$ cat src/rtl/shift_reg_engine_if.sv
// Bundle of control, data and status signals for the shift register engine.
// Pure wiring: no storage and no added latency.
// No backpressure: start/step_en issued while busy are ignored by the engine.
interface shift_reg_engine_if #(
  parameter int WIDTH = 8,
  parameter int STEP  = 1,
  parameter int CNT_W = 4
);

  // Commands and operands into the engine
  logic             load_en;
  logic [WIDTH-1:0] d;
  logic [1:0]       mode;
  logic             step_en;
  logic             start;
  logic [CNT_W-1:0] count;
  logic [STEP-1:0]  shift_in;

  // Register contents and burst status out of the engine
  logic [WIDTH-1:0] q;
  logic [STEP-1:0]  shift_out;
  logic             busy;
  logic             done;

  // Side that issues commands (a controller or a testbench)
  modport master (
    output load_en, d, mode, step_en, start, count, shift_in,
    input  q, shift_out, busy, done
  );

  // Side that implements the register (the engine)
  modport slave (
    input  load_en, d, mode, step_en, start, count, shift_in,
    output q, shift_out, busy, done
  );

endinterface

$ cat src/rtl/shift_reg_engine.sv
// Load/shift register with STEP-bit shifts (LSR/ASR/LSL/ROR) and an autonomous burst engine.
// Latency: a load or shift is visible on q one cycle after its edge; done pulses the cycle after the last burst shift.
// Backpressure: start/step_en are ignored while busy; load_en always wins and aborts a running burst.
module shift_reg_engine #(
  parameter int WIDTH = 8,
  parameter int STEP  = 1,
  parameter int CNT_W = 4
) (
  input logic           clk,
  input logic           rst,
  shift_reg_engine_if.slave bus
);

  localparam logic [1:0] MODE_LSR = 2'b00;
  localparam logic [1:0] MODE_ASR = 2'b01;
  localparam logic [1:0] MODE_LSL = 2'b10;
  localparam logic [1:0] MODE_ROR = 2'b11;

  localparam logic [CNT_W-1:0] CNT_ONE = CNT_W'(1);

  typedef enum logic {
    IDLE = 1'b0,
    RUN  = 1'b1
  } state_t;

  state_t           state;
  logic [1:0]       run_mode;   // mode captured at start, held for the whole burst
  logic [CNT_W-1:0] remaining;  // shifts still to perform, >=1 whenever in RUN
  logic [WIDTH-1:0] q_reg;
  logic [STEP-1:0]  shift_out_reg;
  logic             done_reg;

  logic [1:0]       op_mode;
  logic [WIDTH-1:0] q_next;
  logic [STEP-1:0]  shift_out_next;

  // A burst uses its latched mode; a single step uses the live mode input.
  always_comb begin
    op_mode = bus.mode;
    if (state == RUN) begin
      op_mode = run_mode;
    end
  end

  // Result of one STEP-bit shift of the current register in the selected mode.
  always_comb begin
    q_next         = q_reg;
    shift_out_next = shift_out_reg;
    case (op_mode)
      MODE_LSR: begin
        q_next         = {bus.shift_in, q_reg[WIDTH-1:STEP]};
        shift_out_next = q_reg[STEP-1:0];
      end
      MODE_ASR: begin
        q_next         = {{STEP{q_reg[WIDTH-1]}}, q_reg[WIDTH-1:STEP]};
        shift_out_next = q_reg[STEP-1:0];
      end
      MODE_LSL: begin
        q_next         = {q_reg[WIDTH-1-STEP:0], bus.shift_in};
        shift_out_next = q_reg[WIDTH-1:WIDTH-STEP];
      end
      MODE_ROR: begin
        q_next         = {q_reg[STEP-1:0], q_reg[WIDTH-1:STEP]};
        shift_out_next = q_reg[STEP-1:0];
      end
      default: begin
        q_next         = q_reg;
        shift_out_next = shift_out_reg;
      end
    endcase
  end

  // Control FSM and datapath registers; done is a single-cycle pulse cleared every edge.
  always_ff @(posedge clk or posedge rst) begin
    if (rst) begin
      state         <= IDLE;
      run_mode      <= MODE_LSR;
      remaining     <= '0;
      q_reg         <= '0;
      shift_out_reg <= '0;
      done_reg      <= 1'b0;
    end else begin
      done_reg <= 1'b0;
      case (state)
        IDLE: begin
          if (bus.load_en) begin
            q_reg <= bus.d;
          end else if (bus.start) begin
            // A zero-length burst completes immediately without shifting.
            if (bus.count != '0) begin
              run_mode  <= bus.mode;
              remaining <= bus.count;
              state     <= RUN;
            end else begin
              done_reg <= 1'b1;
            end
          end else if (bus.step_en) begin
            q_reg         <= q_next;
            shift_out_reg <= shift_out_next;
          end
        end
        RUN: begin
          if (bus.load_en) begin
            // Abort: new data replaces the burst and no completion is signalled.
            q_reg     <= bus.d;
            remaining <= '0;
            state     <= IDLE;
          end else begin
            q_reg         <= q_next;
            shift_out_reg <= shift_out_next;
            remaining     <= remaining - CNT_ONE;
            if (remaining == CNT_ONE) begin
              state    <= IDLE;
              done_reg <= 1'b1;
            end
          end
        end
        default: begin
          state     <= IDLE;
          remaining <= '0;
        end
      endcase
    end
  end

  assign bus.q         = q_reg;
  assign bus.shift_out = shift_out_reg;
  assign bus.busy      = (state == RUN);
  assign bus.done      = done_reg;

  // Completion is only reported once the engine is back in IDLE.
  a_done_not_busy : assert property (@(posedge clk) disable iff (rst)
    !(bus.done && bus.busy));

  // A running burst always has at least one shift left.
  a_run_has_work : assert property (@(posedge clk) disable iff (rst)
    (state == RUN) |-> (remaining != '0));

endmodule

$ cat src/flat_wrapper.sv
// flat-port wrapper written by rule: the top's interface ports become plain ports
module shift_reg_engine_flat 
#(
  parameter int WIDTH = 8,
  parameter int STEP  = 1,
  parameter int CNT_W = 4
)
  (clk, rst, bus_load_en, bus_d, bus_mode, bus_step_en, bus_start, bus_count, bus_shift_in, bus_q, bus_shift_out, bus_busy, bus_done);
  shift_reg_engine_if #(.WIDTH(WIDTH), .STEP(STEP), .CNT_W(CNT_W)) bus_i ();
  input logic clk;
  input logic rst;
  input wire logic [$bits(bus_i.load_en)-1:0] bus_load_en;
  input wire logic [$bits(bus_i.d)-1:0] bus_d;
  input wire logic [$bits(bus_i.mode)-1:0] bus_mode;
  input wire logic [$bits(bus_i.step_en)-1:0] bus_step_en;
  input wire logic [$bits(bus_i.start)-1:0] bus_start;
  input wire logic [$bits(bus_i.count)-1:0] bus_count;
  input wire logic [$bits(bus_i.shift_in)-1:0] bus_shift_in;
  output wire logic [$bits(bus_i.q)-1:0] bus_q;
  output wire logic [$bits(bus_i.shift_out)-1:0] bus_shift_out;
  output wire logic [$bits(bus_i.busy)-1:0] bus_busy;
  output wire logic [$bits(bus_i.done)-1:0] bus_done;
  assign bus_i.load_en = bus_load_en;
  assign bus_i.d = bus_d;
  assign bus_i.mode = bus_mode;
  assign bus_i.step_en = bus_step_en;
  assign bus_i.start = bus_start;
  assign bus_i.count = bus_count;
  assign bus_i.shift_in = bus_shift_in;
  assign bus_q = bus_i.q;
  assign bus_shift_out = bus_i.shift_out;
  assign bus_busy = bus_i.busy;
  assign bus_done = bus_i.done;
  shift_reg_engine #(.WIDTH(WIDTH), .STEP(STEP), .CNT_W(CNT_W)) u_core (.clk(clk), .rst(rst), .bus(bus_i));
endmodule
$ cat config.mk
export PLATFORM = ihp-sg13g2
export DESIGN_NAME = shift_reg_engine_flat
export DESIGN_NICKNAME = d
export VERILOG_FILES = /design/src/rtl/shift_reg_engine_if.sv /design/src/rtl/shift_reg_engine.sv /design/src/flat_wrapper.sv
export SDC_FILE = /design/constraint.sdc
export NUM_CORES = 1
export LEC_CHECK = 0
export ABC_AREA = 1
export BUFFER_PORTS_ARGS = -buffer_cell sg13g2_buf_4
export CAP_MARGIN = 10
export CORE_AREA = 20 20 83 86
export CTS_BUF_LIST = sg13g2_buf_16
export CTS_CLUSTER_DIAMETER = 150
export CTS_CLUSTER_SIZE = 4
export DETAILED_ROUTE_END_ITERATION = 8
export DIE_AREA = 0 0 103 106
export PLACE_DENSITY = 0.87
export SKIP_CTS_REPAIR_TIMING = 1
export SYNTH_ARGS = -nofsm -noshare
export SYNTH_HDL_FRONTEND = slang
export SYNTH_SLANG_ARGS = --single-unit
$ cat constraint.sdc
create_clock -name clk -period 2.42 [get_ports clk]
set_clock_uncertainty 0.15 [all_clocks]
set_input_delay 0.484 -clock clk [delete_from_list [all_inputs] [get_ports clk]]
set_output_delay 0.484 -clock clk [all_outputs]
set_load 0.01 [all_outputs]
**After elaboration in Yosys (flattened, before gate mapping)**

Cells that the tools add are included.
W data, S select, Z words.

- Register bits after elaboration: 17
- Input bits: 20
- Word-level logic and storage cells: 58

- $add $sub $neg: 1
- Equality and inequality tests: 12
- Mux-type cells: 30
- Bitwise operators: 2
- Reductions and logical operators: 7

Operators with widths:

| kind | count |
|---|---|
| $mux W8 | 4 |
| $pmux W8 S4 | 1 |
| $mux W4 | 4 |
| $pmux W8 S2 | 1 |
| $mux W1 | 14 |
| $ne A2 B2 Y1 const B | 5 |
| $pmux W1 S2 | 4 |
| $pmux W4 S2 | 1 |
| $reduce_and A4 Y1 | 2 |
| $ne A3 B3 Y1 const B | 2 |
| $eq A2 B2 Y1 const B | 2 |
| $eq A4 B1 Y1 const B | 1 |
| $reduce_bool A4 Y1 | 1 |
| $sub A4 B1 Y4 const B | 1 |
| $reduce_and A3 Y1 | 1 |
| $reduce_or A3 Y1 | 1 |
| $eq A2 B1 Y1 const B | 1 |
| $logic_not A2 Y1 | 1 |
| $mux W2 | 1 |
| $ne A2 B1 Y1 const B | 1 |
| $not A1 Y1 | 2 |
| $reduce_and A2 Y1 | 1 |

**Depth between registers and ports, before layout**

Gate-level depths: netlist of the first run.

- Depth in word-level cells: 8
- Gate-level depth with buffers: 10
- Mapped depth without buffers: 9

**Worst setup path before layout of the first run**

Ideal clock, no wire load.

- Kind: in2reg
- From: in bus_start
- To: reg u_core.q_reg[0] (netlist: u_core.bus.q[0])
- Setup time: 119 ps
- Data arrival time: 935 ps
- Data required time: 2151 ps
- Setup slack: 1215 ps
- Cell stages on the path: 8
- Path buffers: 0
- Cell sequence: inv_1 nand2_2 nand2_2 nor2_2 inv_4 o21ai_1 nand2b_1 nand2_1

- Longest elaborated chain between the ends: 2

Ends and longest elaborated chain:

| element | line | source |
|---|---|---|
| start: declaration | flat_wrapper.sv:16 | `input wire logic [$bits(bus_i.start)-1:0] bus_start;` |
| $ne A3 B3 Y1 (no source line) | n/a |  |
| $reduce_and A2 Y1 (no source line) | n/a |  |
| end signal: assignment | shift_reg_engine.sv:87 | `q_reg <= bus.d;` |
| end signal: assignment | shift_reg_engine.sv:98 | `q_reg <= q_next;` |
| end signal: assignment | shift_reg_engine.sv:105 | `q_reg <= bus.d;` |
| end: declaration | shift_reg_engine.sv:29 | `logic [WIDTH-1:0] q_reg;` |

Every way passes these cells.
A chain may end at the register's enable or synchronous reset.

**Worst setup path after layout of the first run**

- From: reg u_core.state (netlist: u_core.bus.busy)
- To: reg u_core.remaining[3]

- Longest elaborated chain between the ends: 3
- Elaborated cells on any way between the ends: 6
- Those cells by class: 3 x eq/ne; 1 x mux; 1 x bitwise; 1 x reduce/logical

Ends and longest elaborated chain:

| element | line | source |
|---|---|---|
| start: declaration | shift_reg_engine.sv:26 | `state_t state;` |
| start signal: assignment | shift_reg_engine.sv:76 | `state <= IDLE;` |
| start signal: assignment | shift_reg_engine.sv:93 | `state <= RUN;` |
| start signal: assignment | shift_reg_engine.sv:107 | `state <= IDLE;` |
| $not A1 Y1 (no source line) | n/a |  |
| $ne A2 B1 Y1 (no source line) / $ne A2 B2 Y1 (equally long branches) | n/a |  |
| $reduce_and A3 Y1 (no source line) | n/a |  |
| end signal: assignment | shift_reg_engine.sv:92 | `remaining <= bus.count;` |
| end signal: assignment | shift_reg_engine.sv:111 | `remaining <= remaining - CNT_ONE;` |
| end: declaration | shift_reg_engine.sv:28 | `logic [CNT_W-1:0] remaining;` |

Parallel ways exist; a longest one is shown, timed or not.

==> summary by stage, run 1 <==
Status
The flow ran to the end, and the final reports show no timing, DRC or antenna violations.

Placement
During placement, the flow inserted port buffers numbering 30. At the end of routability-driven placement, the weighted congestion stood at 0.515. Detailed placement ended at an HPWL of 3260 um.

Layout
The antenna diode count is 0. Leaving out fill and tap cells, the most frequent cell in the layout is nand2_1. The number of flip-flops in the largest register is 8. The fraction of final layout cells with drive strength greater than 1 is 26.4%. The final layout contains 212 nets. The post-layout utilization of the core is 70.1%.

Leaving out fill and tap cells, the most frequent cells in the layout are 50 x nand2_1, 30 x buf_4, 18 x inv_1. From synthesis to final layout, the design area changed by 32.4%. The number of inserted filler cells in the final layout is 181.

CTS
The clock tree from TritonCTS is built. Clock-pin slew was measured on the worst setup and hold paths at 0.02 ns. The clock network latency to the later pin of the worst-skew pair is 0.13 ns.

The number of clock sinks is 17. The clock root buffer is buf_16. The total CTS buffers is 5. In this run the deepest clock path goes through 2 buffers. CTS built an H-tree with a depth of 2.

Critical path
STA classifies the critical path startpoint as a flop. The worst reg2reg path depth is 7. For the worst setup path, the data arrival time is 1.20 ns.

The launching point of the worst reg2reg path is u_core.bus.busy$_DFF_PP0_. The largest driver fanout on the critical path is 8. STA puts the critical path data required time at 2.29 ns.

For flop-to-flop paths, the worst setup slack is 1.09 ns. In this run the critical register-to-register path is captured at u_core.remaining[3]$_DFFE_PP0P_. The worst setup path is of the flop to flop kind.

STA classifies the critical path endpoint as a flop.

Global routing
The global-route wire length before repair is 7240 um. The Metal2 track demand over resource in global routing is 17.3%. Across every metal layer, demand over resource in global routing totals 6.16%.

The initial antenna violation count came to 0. Global routing used 0% of the available Metal4 tracks. Summed over all layers, the global routing overflow is 0.

The maximum number of pins on one net before global-route repair is 9. The via count of the first global-routing pass was 1136. The routing usage on Metal3 is 8.66%.

Metal2 is the most crowded layer.

Routing
The Metal2 routed wirelength after detailed routing is 2400 um. The pre-antenna-repair detailed-routing pass consisted of 4 iterations. The detail-routed net length per standard cell is 22.8 um.

The average via count per standard cell is 5.84. The detailed-routed wire length on Metal4 is 290 um. For this block, the routed nets add up to 4390 um of wire. The Metal3 wirelength from detailed routing is 1700 um. After detailed routing, the number of remaining DRC violations is 0.

The number of violations reported at the end of detailed-routing iteration 0 is 93. Summing over every cut layer, the via total after detailed routing is 1127. The number of nets still failing antenna checks after routing is 0.

Synthesis
The total standard cell area after synthesis is 2000 um2. The sequential area share after synthesis is 41.7%. The number of standard cells after synthesis is 152. The net count of the mapped netlist is 172.

The mean cell area of the mapped netlist is 13.2 um2. After synthesis, the netlist uses 19 different library cells. For this run, the number of Yosys warnings is 1. The synthesized design contains 17 register bits.

Min path
The worst hold path stage count is 2. In this run the most critical hold path is launched from u_core.bus.shift_out$_DFFE_PP0P_. The class of the worst hold path is flop to flop. The worst-case hold path end point is u_core.bus.shift_out$_DFFE_PP0P_.

Timing
The final count of hold timing violations is 0. The number of pins with negative max-slew slack in the final report is 0. Setup repair after global routing left no endpoint under its margin. For the final routed database, the setup TNS stands at 0 ns. The tightest hold path in the finished design has a slack of 0.156 ns. Headroom to the max-slew limit came out at 90.2%. The transition at the pin with the smallest max-transition slack is 0.246 ns. Of the available clock period, the critical path in the final layout requires 55.0%. Setup violations remaining at the end of the flow were counted as 0.

The number of max-fanout violations in the final report is 0. Subtracting the final worst setup slack from the clock period gives 1.33 ns. The fmax is 751 MHz.

Die
31 I/O pins were placed. The initial utilization of the core area, before any placement, comes to 53.0%. Tap insertion was completed with 0 tapcells. The die covers 10900 um2.

The die is 103 um wide. The die outline height is 106 um. In this run the core area contains 16 standard-cell rows. The core region is 3770 um2.

Power and ir drop
The static power due to leakage is 0.0922 uW. VDD sags by at most 4.21 mV. The power per standard cell area is 436 nW/um2.

Run
The tool flagged a number of max-cap violations equal to 0.
synthesized netlist by cell type:
cell,n,area (um2)
nand2_1,50,363
dfrbpq_1,17,833
inv_1,15,81.6
o21ai_1,12,109
nand2_2,10,109
nand3_1,10,90.7
a22oi_1,7,75.9
nand2b_1,7,63.5
nor2_1,5,36.3
a21oi_1,3,27.2
nor2_2,3,32.7
nor2b_1,3,27.2
nor3_1,3,27.2
buf_4,2,29.0
a21o_1,1,12.7
buf_16,1,45.4
inv_2,1,7.26
inv_4,1,10.9
inv_8,1,18.1
power by group:
part           internal, uW  switching (uW)
registers               468            46.1
clock network           304             100
logic                   111             125
cell families (layout without fill, tap and decap cells):
logic type / after synthesis / after routing / share of synthesized area (%)
DFF: 17 / 17 / 41.7
buffers and inverters: 21 / 62 / 9.62
and+or+nand+nor: 91 / 91 / 37.5
AOI/OAI and AO/OA: 23 / 23 / 11.2
worst max-delay path by stage:
stage | start | end
floorplan | bus_start | u_core.bus.q[0]$_DFFE_PP0P_
global placement | bus_load_en | u_core.bus.q[7]$_DFFE_PP0P_
detailed placement | bus_load_en | u_core.bus.q[7]$_DFFE_PP0P_
CTS | u_core.bus.busy$_DFF_PP0_ | u_core.remaining[3]$_DFFE_PP0P_
global route | u_core.bus.busy$_DFF_PP0_ | u_core.bus.q[0]$_DFFE_PP0P_
finish | u_core.bus.busy$_DFF_PP0_ | u_core.remaining[3]$_DFFE_PP0P_
through the flow:
stage / setup WS, ns / instances / power, uW / area, um2
final: 1.09 / 193 / 1150 / 2650
after CTS: 1.08 / 193 / 1160 / 2650
after global placement: 1.03 / 185 / 735 / 2400
after floorplan: 1.22 / 152 / 654 / 2000
after detailed placement: 0.995 / 185 / 744 / 2400
after global routing: 0.966 / 193 / 1200 / 2650
critical path, cell delays in order, from the launching register on:
cell      delay, ns
dfrbpq_1       0.32
inv_8          0.06
buf_1          0.16
nor2_2         0.16
nand2_1        0.12
o21ai_1        0.12
nand2_1        0.07
nand2_1        0.04
metal layers:
metal   part of all wire [%]  vias to the layer above
Metal1                     -                      578
Metal2                    55                      483
Metal3                    39                       66
Metal4                   6.6                        0
Metal5                     0                        -
final cells by class:
type                       instances  area, um2  area share (%)
clock buffer                       5        227            8.57
clock inverter                     3       16.3           0.617
inverter                          18        118            4.46
multi-input combinational        114        974            36.8
sequential                        17        833            31.5
timing repair buffer              36        479            18.1
No activity file was read; power rests on OpenSTA's default activity.
==> run 2, diff against run 1 <==
CORE_AREA = unset   (was 20 20 83 86)
CORE_MARGIN = 20   (was unset)
CORE_UTILIZATION = 48   (was unset)
DIE_AREA = unset   (was 0 0 103 106)
PLACE_DENSITY = 0.85   (was 0.87)
clock period = 1.2 ns   (was 2.42 ns; I/O delays follow)
==> run 2 against run 1 <==
Largest power group unchanged; via count up 0.53%; non-clock buffer count up 6; flip-flop and latch count unchanged; highest routed layer is now Metal5; register-to-register slack worse by 0.99 ns; wire length up 0.98%.
==> summary by stage, run 2 (same netlist as run 1, synthesis figures left out) <==
Routing
The total wire length came to 4440 um (+0.98%). The number of search-and-repair iterations in the first detailed-routing pass is 4 (unchanged). The Metal3 wirelength from detailed routing is 1560 um (-8.2%). The Metal2 routed wirelength after detailed routing is 2530 um (+5.3%). The detailed-routed wire length on Metal4 is 317 um (+9.3%). The number of violations reported at the end of detailed-routing iteration 0 is 87 (-6.5%). The number of nets still failing antenna checks after routing is 0 (unchanged).

The final routed DRC violation total is 0 (unchanged). The number of vias in the routed layout is 1133 (+0.53%). The average via count per standard cell was 5.69 (-2.5%). The detail-routed net length per standard cell is 22.3 um (-2.1%). The highest metal layer used by the detailed router is Metal5.

Global routing
The remaining global-route overflow came to 0 (unchanged). The maximum number of pins on one net before global-route repair is 9 (unchanged). The initial antenna violation count is 0 (unchanged).

The global-route wire length before repair is 7020 um (-3.1%). The total global-route track usage came to 6.08% (-0.074 points). The via count of the first global-routing pass is 1099 (-3.3%).

Power and ir drop
The static power due to leakage was 0.0998 uW (+8.2%). The peak supply drop is 8.47 mV (+100%). The power per standard cell area came to 870 nW/um2 (+100%).

CTS
The clock tree from TritonCTS is built. In this run the clock root is driven by a buf_16. The maximum level of the CTS H-tree came to 2 (unchanged).

The total CTS buffers is 5 (unchanged). The number of clock sinks is 17 (unchanged). The clock transition at the register clock pins on the worst setup and hold paths after CTS came to 0.02 ns (about the same). The clock network latency to the later pin of the worst-skew pair was 0.13 ns (about the same). The buffer levels on the longest clock path was 2 (unchanged).

Timing
The worst hold margin was 0.147 ns (-0.00906 ns). The share of the clock period used by the worst path is 92.2% (+37 points). The number of pins with negative max-slew slack in the final report is 0 (unchanged). The final count of hold timing violations is 0 (unchanged). The number of max-fanout violations in the final report came to 0 (unchanged). The transition at the pin with the smallest max-transition slack came to 0.186 ns (-0.0602 ns). The final setup violation count came to 0 (unchanged). The tightest slew margin relative to the limit is 92.6% (+2.4 points).

The final worst-path setup slack is 0.0941 ns (-0.994 ns). The fmax is 904 MHz (+20%). The clock period minus worst slack is 1.11 ns (-0.226 ns).

Run
The count of max-cap constraint violations is 0 (unchanged).

Critical path
STA classifies the critical path startpoint as a flop. The launching point of the worst reg2reg path is u_core.bus.busy$_DFF_PP0_. The data arrival time at the worst-slack endpoint is 0.97 ns (-0.23 ns). The setup path with the least slack is of type flop to flop. The kind of end point of the critical path is a flop. The critical register-to-register path endpoint is u_core.bus.q[7]$_DFFE_PP0P_. The data required time at the worst endpoint is 1.07 ns (-1.22 ns).

The critical path launch point is u_core.bus.busy$_DFF_PP0_. The largest driver fanout on the critical path is 7 (-1). The setup slack of the most critical reg-to-reg path is 0.09 ns (-0.99 ns).

The worst reg2reg path depth is 10 (+3). In this run the worst setup path terminates at u_core.bus.q[7]$_DFFE_PP0P_.

Layout
The post-layout utilization of the core is 69.3% (-0.88 points). The final net count is 218 (+2.8%). Leaving out fill and tap cells, the most frequent cells in the layout are 50 x nand2_1, 30 x buf_4, 18 x inv_1. The antenna diode count came to 0 (unchanged). The fraction of final layout cells with drive strength greater than 1 came to 26.6% (+0.21 points).

The number of flip-flops in the largest register is 8 (unchanged). The most common library cell in the layout ignoring fill and taps is nand2_1. The area growth from synthesis to layout is 34.8%. The number of standard cells in the layout, taps in and fillers out is 199 (+3.1%). The number of inserted filler cells in the final layout was 180 (-0.55%).

Status
The flow ran to the end, and the final reports show no timing, DRC or antenna violations.

Die
The die outline height came to 105 um (-1.4%). The inserted tap cell count is 0 (unchanged). The width of the die is 105 um (+1.5%).

The count of standard-cell rows was 16 (unchanged). The area of the core region is 3890 um2 (+3.1%). The effective utilization at floorplan is 51.4% (-1.6 points). The total die area is 10900 um2 (about the same). The I/O pin count came to 31 (unchanged).

Placement
The count of placed standard cells including taps is 188 (+1.6%). The detailed placer's ending HPWL is 3560 um (+9.4%). The count of input and output buffers is 30 (unchanged). The global placer's final weighted congestion is 0.515 (about the same). The pre-CTS setup slack is 0.0534 ns (-0.942 ns).

Min path
The class of the worst hold path is flop to flop.
## run 2: worst min path at each step
stage                                           startpoint                               end  slack, ns  depth (start not counted)
final                     u_core.bus.shift_out$_DFFE_PP0P_  u_core.bus.shift_out$_DFFE_PP0P_       0.15                          2
after global routing                           bus_mode[1]    u_core.run_mode[1]$_DFFE_PP0P_       0.17                          3
after CTS                                      bus_mode[1]    u_core.run_mode[1]$_DFFE_PP0P_       0.15                          3
after detailed placement  u_core.bus.shift_out$_DFFE_PP0P_  u_core.bus.shift_out$_DFFE_PP0P_       0.14                          2
after global placement      u_core.run_mode[0]$_DFFE_PP0P_    u_core.run_mode[0]$_DFFE_PP0P_       0.14                          2
after floorplan            u_core.remaining[3]$_DFFE_PP0P_   u_core.remaining[3]$_DFFE_PP0P_       0.13                          2
## run 2: critical path, stage by stage (launching register included)
cell and delay (ns):
dfrbpq_2 0.23, inv_8 0.05, nand2_1 0.04, nand2_1 0.09
nand2_2 0.09, buf_1 0.10, nor2b_1 0.04, nor2b_1 0.06
nand2_1 0.06, nand2_1 0.04, nand2_1 0.04
## run 2: power by group
group / switching (uW) / internal (uW)
clock network: 204 / 613
registers: 88.0 / 945
logic: 260 / 234
total: 553 / 1790
## run 2: metrics by stage
stage	total power, uW	area, um2	TNS [ns]
2_1_floorplan	1320	2000	0
3_3_place_gp	1490	2430	0
3_5_place_dp	1520	2430	0
4_1_cts	2340	2670	0
5_1_grt	2450	2690	-0.0292
6_report	2340	2690	0
## run 2: per-layer routing
layer	up-vias	global-route usage [%]
Metal5	-	0
Metal4	2	0.364
Metal3	52	7.60
Metal2	488	17.9
Metal1	591	-
## run 2: cell type report
| class | instances | area (um2) | area share [%] |
|---|---|---|---|
| repair buffers | 42 | 524 | 19.5 |
| multi-input cells | 114 | 974 | 36.2 |
| clock inverters | 3 | 16.3 | 0.606 |
| inverters | 18 | 118 | 4.38 |
| flip-flops and latches | 17 | 835 | 31.0 |
| clock buffers | 5 | 227 | 8.42 |
==> run 3, diff against run 2 <==
CORE_AREA = 20 20 83 86   (was unset)
CORE_MARGIN = unset   (was 20)
CORE_UTILIZATION = unset   (was 48)
DIE_AREA = 0 0 103 106   (was unset)
PLACE_DENSITY = 0.87   (was 0.85)
clock period = 1.3 ns   (was 1.2 ns; I/O delays follow)
==> run 3 against run 2 <==
First-iteration DRC count increased by 24%; sequential power decreased by 7%; flip-flop and latch count did not move; clock-buffer cell count stayed put; worst setup slack better by 0.0011 ns; final cell count down 3.0%; clock power is 7.3% lower; hold slack improved by 0.0013 ns; wire length decreased by 1.5%; register-to-register slack hardly changed.
==> summary by stage, run 3 (same netlist as run 1, synthesis figures left out) <==
Layout
The area growth from synthesis to layout is 32.5%. The fraction of final layout cells with drive strength greater than 1 is 26.9% (+0.31 points). The top cell types in the final layout, fill and taps aside, are 50 x nand2_1, 30 x buf_4, 18 x inv_1. The number of inserted filler cells in the final layout is 177 (-1.7%). The most common library cell in the layout ignoring fill and taps is nand2_1.

The design area is 2650 um2 (-1.7%). The number of flip-flops in the largest register came to 8 (unchanged). The final net count came to 212 (-2.8%). The area of combinational cells with multiple inputs is 974 um2 (unchanged). The flip-flop and latch area is 833 um2 (-0.22%). The antenna diode count was 0 (unchanged).

The number of standard cells in the layout, taps in and fillers out is 193 (-3.0%).

Global routing
The via count of the first global-routing pass is 1099 (unchanged). The maximum number of pins on one net before global-route repair was 9 (unchanged). The global-route wire length before repair is 6900 um (-1.8%). The total global-route track usage is 5.94% (-0.14 points). The initial antenna violation count is 0 (unchanged). The remaining global-route overflow came to 0 (unchanged).

Routing
The final routed DRC violation total is 0 (unchanged). The number of search-and-repair iterations in the first detailed-routing pass is 4 (unchanged). The total wire length is 4370 um (-1.5%). The number of nets still failing antenna checks after routing came to 0 (unchanged). The average via count per standard cell is 5.62 (-1.3%). The detail-routed net length per standard cell is 22.6 um (+1.6%).

The number of vias in the routed layout is 1085 (-4.2%). The number of violations reported at the end of detailed-routing iteration 0 came to 108 (+24%).

Timing
The final count of hold timing violations came to 0 (unchanged). The total negative setup slack is 0 ns (unchanged). The number of max-fanout violations in the final report is 0 (unchanged).

The number of pins with negative max-slew slack in the final report was 0 (unchanged). The tightest slew margin relative to the limit is 90.1% (-2.5 points). The transition at the pin with the smallest max-transition slack is 0.248 ns (+0.0619 ns). The fmax was 830 MHz (-8.2%).

The worst hold margin is 0.149 ns (+0.00134 ns). The final setup violation count was 0 (unchanged). Setup repair after global routing left no endpoint under its margin. The share of the clock period used by the worst path is 92.7% (+0.52 points).

The clock period minus worst slack is 1.20 ns (+0.0989 ns).

Critical path
The largest driver fanout on the critical path is 8 (+1). The worst reg2reg path depth came to 8 (-2). The kind of end point of the critical path is a flop.

The number of buffers and inverters on the critical path is 1 (-1). The kind of cell adding the most delay to the critical path is simple AND/OR/NAND/NOR gates. The delay contributed by the slowest stage of the critical path is 0.32 ns (+0.09 ns).

The type of the worst setup path is flop to flop. The data arrival time at the worst-slack endpoint came to 1.07 ns (+0.10 ns). The setup slack of the most critical reg-to-reg path is 0.1 ns (about the same). The largest individual stage delay along the critical path comes from the cell dfrbpq_1. The launching point of the worst reg2reg path is u_core.bus.busy$_DFF_PP0_.

By instance count, the cell type seen most on the critical path is nand2_1. The data required time at the worst endpoint was 1.17 ns (+0.10 ns). The signal on the critical path passes through nand2_1 -> nand2_1 -> nand2_2 -> buf_2 -> nand2_1 -> nand3_1 -> nand2b_1 -> nand2_1. In this run the critical register-to-register path is captured at u_core.bus.q[2]$_DFFE_PP0P_.

The worst setup path is launched from a flop.

CTS
The maximum level of the CTS H-tree is 2 (unchanged). The clock network latency to the later pin of the worst-skew pair came to 0.13 ns (about the same). The clock transition at the register clock pins on the worst setup and hold paths after CTS is 0.02 ns (about the same). The clock tree from TritonCTS is built.

The buffer levels on the longest clock path was 2 (unchanged). The number of clock sinks was 17 (unchanged). The total CTS buffers is 5 (unchanged).

The clock root buffer is buf_16.

Min path
For hold timing, the worst endpoint is u_core.bus.shift_out$_DFFE_PP0P_. The worst hold path stage count is 2 (unchanged). In this run the worst hold path is classified as flop to flop. The worst hold path begins at u_core.bus.shift_out$_DFFE_PP0P_.

Die
The width of the die is 103 um (-1.5%). The area of the core region is 3770 um2 (-3.0%). The count of standard-cell rows is 16 (unchanged). The die outline height is 106 um (+1.4%). The inserted tap cell count was 0 (unchanged).

The I/O pin count was 31 (unchanged). The effective utilization at floorplan came to 53.0% (+1.6 points). The total die area is 10900 um2 (about the same).

Placement
The count of input and output buffers came to 30 (unchanged). The count of placed standard cells including taps is 185 (-1.6%). The detailed placer's ending HPWL came to 3240 um (-9.1%).

The cell area after placement was 2410 um2 (-0.90%). The global placer's final weighted congestion is 0.514 (-0.17%).

Power and ir drop
The static power due to leakage was 0.0931 uW (-6.7%). The power per standard cell area is 812 nW/um2 (-6.7%). The peak supply drop came to 3.10 mV (-63%).

Run
The count of max-cap constraint violations is 0 (unchanged).

Status
The flow ran to the end, and the final reports show no timing, DRC or antenna violations.
==> run 3: cell count changes in the layout (fill, tap and decap cells not counted), sizes merged <==
cell,delta
buf,-6
==> run 3: power by group <==
part / total [uW] / internal (uW) / switching (uW)
clock network: 757 / 566 / 191
registers: 956 / 870 / 85.9
logic: 438 / 209 / 229
total: 2150 / 1640 / 506
==> run 3: routing by layer <==
layer   wire [um]  share of wire [%]  vias to the layer above  track usage (%)
Metal1          -                  -                      578                -
Metal2       2470                 56                      469             16.7
Metal3       1730                 40                       38             8.36
Metal4        176                4.0                        0                0
Metal5          0                  0                        -                0
==> run 3: cell type report <==
cell class | count | area share [%]
sequential | 17 | 31.4
clock buffer | 5 | 8.56
multi-input combinational | 114 | 36.8
timing repair buffer | 36 | 18.2
inverter | 18 | 4.45
clock inverter | 3 | 0.616
==> run 3: stage by stage <==
step | utilization [%] | total power, uW | worst slack, ns
after floorplan | - | 1220 | 0.227
after global placement | 63.7 | 1370 | 0.137
after detailed placement | 63.7 | 1390 | 0.110
after CTS | 70.2 | 2160 | 0.0924
after global routing | 70.2 | 2240 | 0.00689
final | 70.2 | 2150 | 0.0952
==> run 3: worst max-delay path by stage <==
stage,start,to,depth (start not counted)
CTS,u_core.bus.busy$_DFF_PP0_,u_core.bus.q[2]$_DFFE_PP0P_,8
floorplan,u_core.bus.busy$_DFF_PP0_,u_core.bus.q[1]$_DFFE_PP0P_,10
detailed placement,u_core.bus.busy$_DFF_PP0_,u_core.bus.q[2]$_DFFE_PP0P_,8
finish,u_core.bus.busy$_DFF_PP0_,u_core.bus.q[2]$_DFFE_PP0P_,8
global placement,u_core.bus.busy$_DFF_PP0_,u_core.bus.q[1]$_DFFE_PP0P_,8
global route,u_core.bus.busy$_DFF_PP0_,u_core.bus.q[2]$_DFFE_PP0P_,8
==> run 3: worst register-to-register path: cells and delay by family, from the launching register on <==
| kind | cells | stage delay (ns) |
|---|---|---|
| flops | 1 | 0.32 |
| simple gates | 7 | 0.50 |
| buf+inv | 1 | 0.13 |
